[src/rtl/adc_cap_trig.sv]
// -----------------------------------------------------------------------------
// adc_cap_trig
//   Triggered snapshot capture of an AXI4-Stream ADC sample bus into a BRAM
//   controller port. Input beats are packed RATIO-to-one into BRAM words; an
//   arm edge starts a capture which first fills pt words of pre-trigger history,
//   then writes circularly until a trigger, then writes MAX_XFER-pt more words
//   starting with the trigger word and stops in DONE.
//
// Ports
//   aclk, aresetn              clock, asynchronous active-low reset
//   s_axis_tdata/tvalid/tready sample stream (tready is always 1)
//   arm_i                      rising edge starts a capture (IDLE/DONE only)
//   trig_i                     hardware trigger, rising-edge sensitive
//   sw_trig_i                  software trigger, single-cycle pulse
//   pretrig_i                  pre-trigger depth in words, sampled at arm
//   armed_o, done_o            state flags
//   trig_addr_o                word index of the trigger word
//   bram_*                     Xilinx BRAM controller style write port
// -----------------------------------------------------------------------------
module adc_cap_trig #(
   parameter int DWIDTH_IN  = 128,
   parameter int RATIO      = 2,
   parameter int MAX_XFER   = 2048,
   localparam int DWIDTH_OUT = DWIDTH_IN * RATIO,
   localparam int ADDR_BITS  = $clog2(MAX_XFER)
) (
   input  logic                      aclk,
   input  logic                      aresetn,
   input  logic [DWIDTH_IN-1:0]      s_axis_tdata,
   input  logic                      s_axis_tvalid,
   output logic                      s_axis_tready,
   input  logic                      arm_i,
   input  logic                      trig_i,
   input  logic                      sw_trig_i,
   input  logic [ADDR_BITS-1:0]      pretrig_i,
   output logic                      armed_o,
   output logic                      done_o,
   output logic [ADDR_BITS-1:0]      trig_addr_o,
   output logic [DWIDTH_OUT-1:0]     bram_wdata,
   output logic [DWIDTH_OUT/8-1:0]   bram_we,
   output logic                      bram_en,
   input  logic [DWIDTH_OUT-1:0]     bram_rdata,
   output logic [31:0]               bram_addr,
   output logic                      bram_clk,
   output logic                      bram_rst
);

   localparam int BYTES   = DWIDTH_OUT / 8;
   localparam int PH_BITS = (RATIO > 1) ? $clog2(RATIO) : 1;
   localparam logic [PH_BITS-1:0]   PH_LAST  = PH_BITS'(RATIO - 1);
   localparam logic [ADDR_BITS-1:0] LAST_IDX = ADDR_BITS'(MAX_XFER - 1);

   typedef enum logic [2:0] {IDLE, FILL, ARMED, POST, DONE} state_t;

   state_t                 state;
   logic [PH_BITS-1:0]     phase;
   logic [DWIDTH_IN-1:0]   acc [RATIO];
   logic [ADDR_BITS-1:0]   wp;
   logic [ADDR_BITS-1:0]   pt;
   logic [ADDR_BITS-1:0]   rem;       // POST writes still outstanding
   logic                   pending;   // trigger seen in ARMED, waiting for a write
   logic                   arm_d;
   logic                   trig_d;

   logic                   arm_take;
   logic                   trig_evt;
   logic                   beat_last;
   logic                   capturing;
   logic                   fire;
   logic [DWIDTH_OUT-1:0]  word_asm;
   logic                   unused_rdata;

   assign s_axis_tready = 1'b1;
   assign bram_clk      = aclk;
   assign bram_rst      = ~aresetn;
   assign bram_we       = {BYTES{bram_en}};
   assign unused_rdata  = ^bram_rdata;

   assign arm_take  = arm_i && !arm_d && (state == IDLE || state == DONE);
   assign trig_evt  = (trig_i && !trig_d) || sw_trig_i;
   assign capturing = (state == FILL) || (state == ARMED) || (state == POST);
   // The beat presented in the arm cycle is dropped along with any partial word.
   assign beat_last = s_axis_tvalid && !arm_take && (phase == PH_LAST);
   assign fire      = beat_last && capturing;

   // Assembled word: the slot selected by phase takes the live beat, all other
   // slots come from the accumulator. Only used when phase is the last slot.
   generate
      for (genvar gi = 0; gi < RATIO; gi++) begin : g_slot
         assign word_asm[gi*DWIDTH_IN +: DWIDTH_IN] =
            (phase == PH_BITS'(gi)) ? s_axis_tdata : acc[gi];
      end
   endgenerate

   always_ff @(posedge aclk or negedge aresetn) begin
      if (!aresetn) begin
         state       <= IDLE;
         phase       <= '0;
         for (int i = 0; i < RATIO; i++) acc[i] <= '0;
         wp          <= '0;
         pt          <= '0;
         rem         <= '0;
         pending     <= 1'b0;
         arm_d       <= 1'b0;
         trig_d      <= 1'b0;
         armed_o     <= 1'b0;
         done_o      <= 1'b0;
         trig_addr_o <= '0;
         bram_en     <= 1'b0;
         bram_wdata  <= '0;
         bram_addr   <= '0;
      end else begin
         arm_d   <= arm_i;
         trig_d  <= trig_i;
         bram_en <= fire;

         // Gearbox
         if (arm_take) begin
            phase <= '0;
         end else if (s_axis_tvalid) begin
            acc[phase] <= s_axis_tdata;
            phase      <= (phase == PH_LAST) ? '0 : phase + 1'b1;
            if (phase == PH_LAST) bram_wdata <= word_asm;
         end

         if (fire) begin
            bram_addr <= 32'(wp) * 32'(BYTES);
            wp        <= wp + 1'b1;
         end

         case (state)
            IDLE, DONE: begin
               if (arm_take) begin
                  pt      <= pretrig_i;
                  wp      <= '0;
                  pending <= 1'b0;
                  done_o  <= 1'b0;
                  if (pretrig_i != '0) begin
                     state <= FILL;
                  end else begin
                     state   <= ARMED;
                     armed_o <= 1'b1;
                  end
               end
            end
            FILL: begin
               // wp counts FILL writes since it restarts at 0 on arm
               if (fire && (wp + 1'b1) == pt) begin
                  state   <= ARMED;
                  armed_o <= 1'b1;
               end
            end
            ARMED: begin
               // A trigger coinciding with a write makes that write the trigger word
               if (fire && (pending || trig_evt)) begin
                  trig_addr_o <= wp;
                  rem         <= LAST_IDX - pt;
                  pending     <= 1'b0;
                  armed_o     <= 1'b0;
                  if (pt == LAST_IDX) begin
                     state  <= DONE;
                     done_o <= 1'b1;
                  end else begin
                     state <= POST;
                  end
               end else if (trig_evt) begin
                  pending <= 1'b1;
               end
            end
            POST: begin
               if (fire) begin
                  rem <= rem - 1'b1;
                  if (rem == ADDR_BITS'(1)) begin
                     state  <= DONE;
                     done_o <= 1'b1;
                  end
               end
            end
            default: state <= IDLE;
         endcase
      end
   end

endmodule

[config.mk]
export PLATFORM = ihp-sg13g2
export DESIGN_NAME = adc_cap_trig
export DESIGN_NICKNAME = d
export VERILOG_FILES = /design/src/rtl/adc_cap_trig.sv
export SDC_FILE = /design/constraint.sdc
export NUM_CORES = 1
export LEC_CHECK = 0
export ABC_AREA = 1
export BUFFER_PORTS_ARGS = -buffer_cell sg13g2_buf_2
export CORE_MARGIN = 18
export CORE_UTILIZATION = 54
export DETAILED_ROUTE_END_ITERATION = 12
export GPL_TIMING_DRIVEN = 0
export PLACE_DENSITY = 0.88
export SETUP_SLACK_MARGIN = 0.5
export SKIP_CTS_REPAIR_TIMING = 1
export SLEW_MARGIN = 20
export SYNTH_ARGS = -nofsm -noshare
export SYNTH_HDL_FRONTEND = slang
export SYNTH_SLANG_ARGS = --single-unit
[constraint.sdc]
create_clock -name aclk -period 4.35 [get_ports aclk]
set_clock_uncertainty 0.15 [all_clocks]
set_input_delay 0.87 -clock aclk [delete_from_list [all_inputs] [get_ports aclk]]
set_output_delay 0.87 -clock aclk [all_outputs]
set_load 0.05 [all_outputs]
==> impl_metrics.csv, run 1 <==
group,metric,value,unit
route,drt_wl_total,90.0,mm
placed_design,hpwl,66.8,mm
placed_design,gp_congestion,0.639,
global_route,grt_max_degree,17,
cts,clk_pin_slew,0.02,ns
pwr,seq_power_share,48.1,%
pwr,pwr_density_cell,444,mW/mm^2
worst_hold_path,holdPathEnd,"bram_wdata[174]",
synth,synth_top_area_share,67.1,%
worst_hold_path,hp-start,"bram_wdata[174]",
pwr,intPower,12600,uW
placed_design,port_buffers,459,
setup_path,cp-start-kind,"clock port",
placed_design,place_area,0.0383,mm^2
route,drt_iter0_markers,1347,
synth,seq_area_frac_synth,67.1,%
setup_path,critical_path.slowest_cell,"buf_2",
layout,area_growth,28.3,%
timing,drv_fanout,1,
setup_path,path_cells,"buf_8 -> buf_8 -> buf_1 -> buf_2",
route,metal3_length,42.8,mm
route,wl_metal2,42.5,mm
pwr,switching_share,32.5,%
route,drt_pass1_iterations,5,
timing,finalHoldViolations,0,
route,routed.top_layer,"Metal5",
setup_path,crit_required,3.33,ns
route,ant_nets,0,
layout,n_antenna_cell,0,
synth,ys_warn_count,1,
pwr,switchingPower,6070,uW
worst_hold_path,hp-class,"reg2reg",
timing,drv_slew,0,
setup_path,rrSetupSlack,1.99,ns
floorplan,die_x,282,um
floorplan,dieArea,0.0797,mm^2
floorplan,io_pins,738,
global_route,grt_antenna_before_repair,0,
route,viasPerCell,6.51,
status,violations,"fanout limit",
synth,syn_area_per_cell,19.9,um^2
floorplan,core,0.0595,mm^2
synth,ys_ff_latch,449,
layout,design_area,0.0421,mm^2
synth,synth_cell_type_count,28,
status,status,"finished, violations left",
setup_path,rr_startpoint,"state[0]",
route,drc,0,
pwr,power_leakage,1.49,uW
setup_path,crit_path_frequent_cell,"buf_8",
layout,fin_nets,2770,
synth,synth_ff_type,"dfrbpq_1",
floorplan,rows,64,
worst_hold_path,hold-path-cell-count,2,
cts,clk_latency,0.45,ns
route,wl_metal4,4.48,mm
global_route,grt_pass1_wl,131,mm
timing,whs,0.137,ns
setup_path,cpPeakStageDelay,0.13,ns
global_route,grt_usage,14.4,%
timing,rsz0062_at_grt,"no",
synth,yosys-top-cells-area,"dfrbpq_1 67%, o21ai_1 7.8%, mux2_1 7.5%",
pwr,pwr-share-comb,29.8,%
pwr,peakVddDrop,6.92,mV
synth,synth_most_common_cell,"dfrbpq_1",
synth,synth_cells,1648,
pwr,pwr-share-clk,22.1,%
synth,synth_top_area_cell,"dfrbpq_1",
global_route,overflow,0,
floorplan,start_util,55.1,%
timing,finalSetupViolCount,0,
synth,syn_area,0.0328,mm^2
setup_path,path_max_fanout,2,
setup_path,reg2reg_depth,10,
setup_path,crit_type,"clk2out",
floorplan,die_y,282,um
setup_path,cp-end-kind,"output pin",
setup_path,worstReg2RegEnd,"bram_wdata[216]",
setup_path,crit_buf_inv,4,
route,wire_per_inst,37.9,um
timing,worst_pin_slew,0.467,ns
route,vias,15457,
layout,drive_gt1_share,23.4,%
global_route,grt_pass1_vias,15678,
setup_path,critical_path.top_delay_family,"buffers and inverters",
cts,cts_tree,"done",
flow_run,drv_cap,0,
timing,relSlewSlack,81.4,%
setup_path,cp.arrival,2.49,ns
floorplan,num_tap_cells,0,
synth,synth_commonest_cells,"449 x dfrbpq_1, 289 x nand2_1, 283 x o21ai_1, 170 x inv_1, 139 x buf_1",
## final cells by class
| class | instances | area, um^2 |
|---|---|---|
| plain buffers | 141 | 1040 |
| clock buffers | 86 | 3780 |
| clock inverters | 1 | 5.44 |
| fillers | 2283 | 17400 |
| inverters | 170 | 925 |
| multi-input cells | 886 | 8810 |
| flip-flops and latches | 449 | 22000 |
| tie cells | 22 | 160 |
| repair buffers | 621 | 5340 |
## registers in the layout (all words and copies together) (netlist names), 3 cells and up
| name | cells |
|---|---|
| wp | 11 |
| bram_wdata | 256 |
| bram_addr | 11 |
| trig_addr_o | 11 |
| acc | 128 |
| rem | 11 |
| state | 3 |
| pt | 11 |
## layout by cell type (no fill, tap or decap)
| cell type | count |
|---|---|
| nand2_1 | 289 |
| a21oi_2 | 2 |
| nand3b_1 | 1 |
| nand3_1 | 18 |
| nor2_2 | 1 |
| nor2_1 | 53 |
| buf_16 | 81 |
| tiehi | 1 |
| buf_1 | 302 |
| buf_2 | 460 |
| xnor2_1 | 13 |
| a21o_1 | 2 |
| nor3_1 | 5 |
| nand4_1 | 8 |
| a22oi_1 | 4 |
| inv_1 | 171 |
| a21oi_1 | 53 |
| dfrbpq_1 | 449 |
| nand2_2 | 5 |
| nor3_2 | 3 |
| buf_8 | 5 |
| mux2_1 | 135 |
| nand2b_1 | 1 |
| a221oi_1 | 2 |
| nor4_1 | 4 |
| tielo | 21 |
| nor2b_1 | 3 |
| and2_1 | 1 |
| o21ai_1 | 283 |
## per-stage QoR
step                      setup slack [ns]  util, %  setup TNS (ns)  total power [uW]  std cells
after floorplan                      0.996        -               0             12300       1668
after global placement               -2.49     62.4         -877.21             14100       2127
after detailed placement             0.904     64.4               0             14400       2290
after CTS                            0.821     70.7               0             18600       2376
after global routing                 0.777     70.7               0             19200       2376
final                                0.836     70.7               0             18700       2376
## worst max path at each step
stage            start       end  slack, ns  cells after the start
6_report          aclk  bram_clk       0.84                      4
5_1_grt        aresetn  bram_rst       0.78                      9
4_1_cts           aclk  bram_clk       0.82                      4
3_5_place_dp   aresetn  bram_rst       0.90                      9
3_3_place_gp   aresetn  bram_rst      -2.49                      3
2_1_floorplan     aclk  bram_clk        1.0                      1
## tightest hold or removal path: stages (launching register included)
cell	delay, ns
dfrbpq_1	0.17
nand2_1	0.04
o21ai_1	0.04
## power by group through the flow
stage	Clock [uW]	Combinational (uW)	Sequential, uW
2_1_floorplan	19.4	1620	10700
3_3_place_gp	25.0	5160	8950
3_5_place_dp	25.0	5440	8920
4_1_cts	4100	5530	8950
5_1_grt	4260	5840	9090
6_report	4120	5560	8980
## per-layer routing
layer   vias up  GRT usage, %
Metal5        -        0.0728
Metal2     7506          34.0
Metal4       30         0.597
Metal1     7156             -
Metal3      765          24.0
## cells by family after synthesis
family          Yosys count  synth area share, %
compound gates          346                 9.68
xor+xnor                 13                0.576
buf+inv                 311                 6.00
flops                   449                 67.1
mux                     135                 7.47
other cells               2               0.0443
simple gates            392                 9.13
(Power assumes the default switching activity.)
==> inputs of run 2 (changes only) <==
- ABC_AREA: 1 -> 0
- CORE_UTILIZATION: 54 -> 50
- PLACE_DENSITY: 0.88 -> 0.82
- clock period: 4.35 -> 3.4 ns (I/O delays scaled with it)
==> run 2 against run 1 <==
Against the previous run:
- the flow still finishes with violations (fanout limit)
- flip-flop and latch count is the same
- first-iteration DRC count shrank 58%
- sequential share of layout area grew 0.19 points
- total power grew 27%
- hold slack gained 0.0010 ns
- combinational power grew 29%
- die area grew 7.0%
- routed wire length shrank 15%
- utilization shrank 6.1 points
- cell area shrank 0.37%
==> impl_metrics.csv, run 2 <==
group,metric,value,unit
floorplan,die_y,292,um
timing,drv_fanout,1,
setup_path,crit_path_start,"aclk",
pwr,pwr_density_cell,566,mW/mm^2
timing,finalSetupViolCount,0,
setup_path,reg2reg_depth,9,
global_route,grt_antenna_before_repair,0,
layout,drive_gt1_share,31.5,%
setup_path,worstSetupPathDepth,4,
synth,synth_cell_type_count,37,
setup_path,critical_path.slowest_cell,"buf_2",
setup_path,crit_required,2.57,ns
cts,cts_tree,"done",
layout,layout_common_cells,"504 x buf_2, 449 x dfrbpq_1, 411 x mux2_1, 209 x buf_1, 81 x buf_16",
status,violations,"fanout limit",
route,drt_iter0_markers,563,
synth,synth_most_common_cell,"dfrbpq_1",
layout,fill_cells,2705,
route,drc,0,
placed_design,pre_cts_slack,0.468,ns
synth,synth_top_area_cell,"dfrbpq_1",
placed_design,gp_congestion,0.619,
synth,synthSimpleGateAreaFrac,3.56,%
synth,synth_ff_type,"dfrbpq_1",
status,status,"finished, violations left",
synth,synth_cells,1223,
synth,syn_area_per_cell,26.8,um^2
setup_path,timing.critical_path.to,"bram_clk",
floorplan,core,0.0648,mm^2
floorplan,num_tap_cells,0,
synth,synthXorXnorAreaFrac,0.929,%
synth,yosys-mux-area-fraction,22.7,%
floorplan,die_x,292,um
global_route,grt_pass1_wl,110,mm
route,wire_per_inst,39.8,um
setup_path,worstReg2RegEnd,"acc[144]",
global_route,overflow,0,
synth,seq_area_frac_synth,67.0,%
pwr,peakVddDrop,8.01,mV
setup_path,rrSetupSlack,1.28,ns
synth,yosys-top-cells-area,"dfrbpq_1 67%, mux2_1 23%, buf_1 1.6%",
synth,synth_top_area_share,67.0,%
layout,final_common_cell,"buf_2",
route,drt_wl_total,76.6,mm
setup_path,cp.arrival,2.03,ns
placed_design,hpwl,59.8,mm
floorplan,rows,67,
layout,final_core_util,64.7,%
timing,rsz0062_at_grt,"no",
setup_path,crit_buf_inv,4,
layout,area_growth,27.7,%
synth,syn_area,0.0328,mm^2
timing,drv_slew,0,
layout,largestRegisters,"bram_wdata (256), acc (128)",
flow_run,drv_cap,0,
worst_hold_path,hp-class,"reg2reg",
timing,relSlewSlack,85.4,%
synth,synth-compound-area-share,1.95,%
floorplan,dieArea,0.0854,mm^2
synth,synth_comb_area_leader,"multiplexers",
layout,largest_register,"bram_wdata",
synth,ys_ff_latch,449,
setup_path,cpPeakStageDelay,0.14,ns
global_route,grt_usage,11.4,%
synth,ys_warn_count,1,
cts,clk_latency,0.46,ns
route,drt_pass1_iterations,4,
global_route,grt_max_degree,34,
setup_path,crit_path_frequent_cell,"buf_8",
setup_path,path_cells,"buf_8 -> buf_8 -> buf_1 -> buf_2",
timing,worst_pin_slew,0.366,ns
pwr,power_leakage,1.84,uW
timing,worst_slack,0.537,ns
global_route,grt_pass1_vias,13261,
layout,largest_reg_flops,256,
setup_path,cp-end-kind,"output pin",
layout,ff_latch_area,0.0220,mm^2
cts,clk_pin_slew,0.02,ns
setup_path,critical_path.top_delay_family,"buffers and inverters",
setup_path,path_max_fanout,2,
placed_design,port_buffers,459,
timing,finalHoldViolations,0,
setup_path,cp-start-kind,"clock port",
layout,multi_input_area,0.00957,mm^2
layout,fin_nets,2320,
route,viasPerCell,6.25,
setup_path,crit_type,"clk2out",
floorplan,start_util,50.6,%
layout,n_antenna_cell,0,
setup_path,rr_startpoint,"state[0]",
route,vias,12031,
route,ant_nets,0,
synth,synth_commonest_cells,"449 x dfrbpq_1, 411 x mux2_1, 73 x buf_1, 43 x buf_2, 38 x nor2_1",
floorplan,io_pins,738,
==> run 2: per-layer routing <==
layer	vias up	global-route usage [%]	wire length, um
Metal5	-	0	43
Metal4	2	0.301	1700
Metal3	248	21.2	39500
Metal2	5814	24.6	35400
Metal1	5967	-	-
==> run 2: layout make-up <==
type,count,share of cell area (%)
Clock inverter,1,0.0130
Timing Repair Buffer,596,12.3
Sequential cell,449,52.5
Multi-Input combinational cell,627,22.8
Tie cell,22,0.381
Clock buffer,86,9.02
Inverter,19,0.277
Buffer,126,2.65
==> run 2: stage by stage <==
step                cells  power [uW]  instance area, um^2  TNS (ns)  hold WS, ns
global route         1926       24400                41900         0        0.122
finish               1926       23700                41900         0        0.138
floorplan            1243       16000                33000         0        0.115
detailed placement   1835       18500                38100         0        0.130
CTS                  1921       23700                41900         0        0.139
global placement     1702       18300                37100  -1226.77        0.123
==> run 2: kinds of logic (layout without fill, tap and decap cells) <==
group	Yosys count	in the layout
other cells	2	22
mux	411	411
compound gates	65	65
flops	449	449
xor+xnor	21	21
simple gates	130	130
buf+inv	145	828
==> run 2: worst min-delay path by stage <==
stage	from	slack, ns	depth (start not counted)	to
finish	trig_addr_o[5]	0.14	2	trig_addr_o[5]
global route	trig_i	0.12	1	trig_d
CTS	trig_addr_o[5]	0.14	2	trig_addr_o[5]
detailed placement	trig_addr_o[5]	0.13	2	trig_addr_o[5]
global placement	trig_addr_o[5]	0.12	2	trig_addr_o[5]
floorplan	pending	0.12	2	pending
==> run 2: power breakdown <==
part / switching [uW] / internal [uW]
clock network: 1680 / 3550
logic: 4500 / 2700
registers: 889 / 10400
==> run 2: worst reg2reg max path, stage delays in order (launching register included) <==
cell	delay, ns
dfrbpq_1	0.24
nor2_2	0.10
and2_1	0.08
buf_1	0.10
nor3_2	0.10
buf_2	0.16
buf_1	0.33
buf_2	0.22
buf_1	0.28
mux2_1	0.23
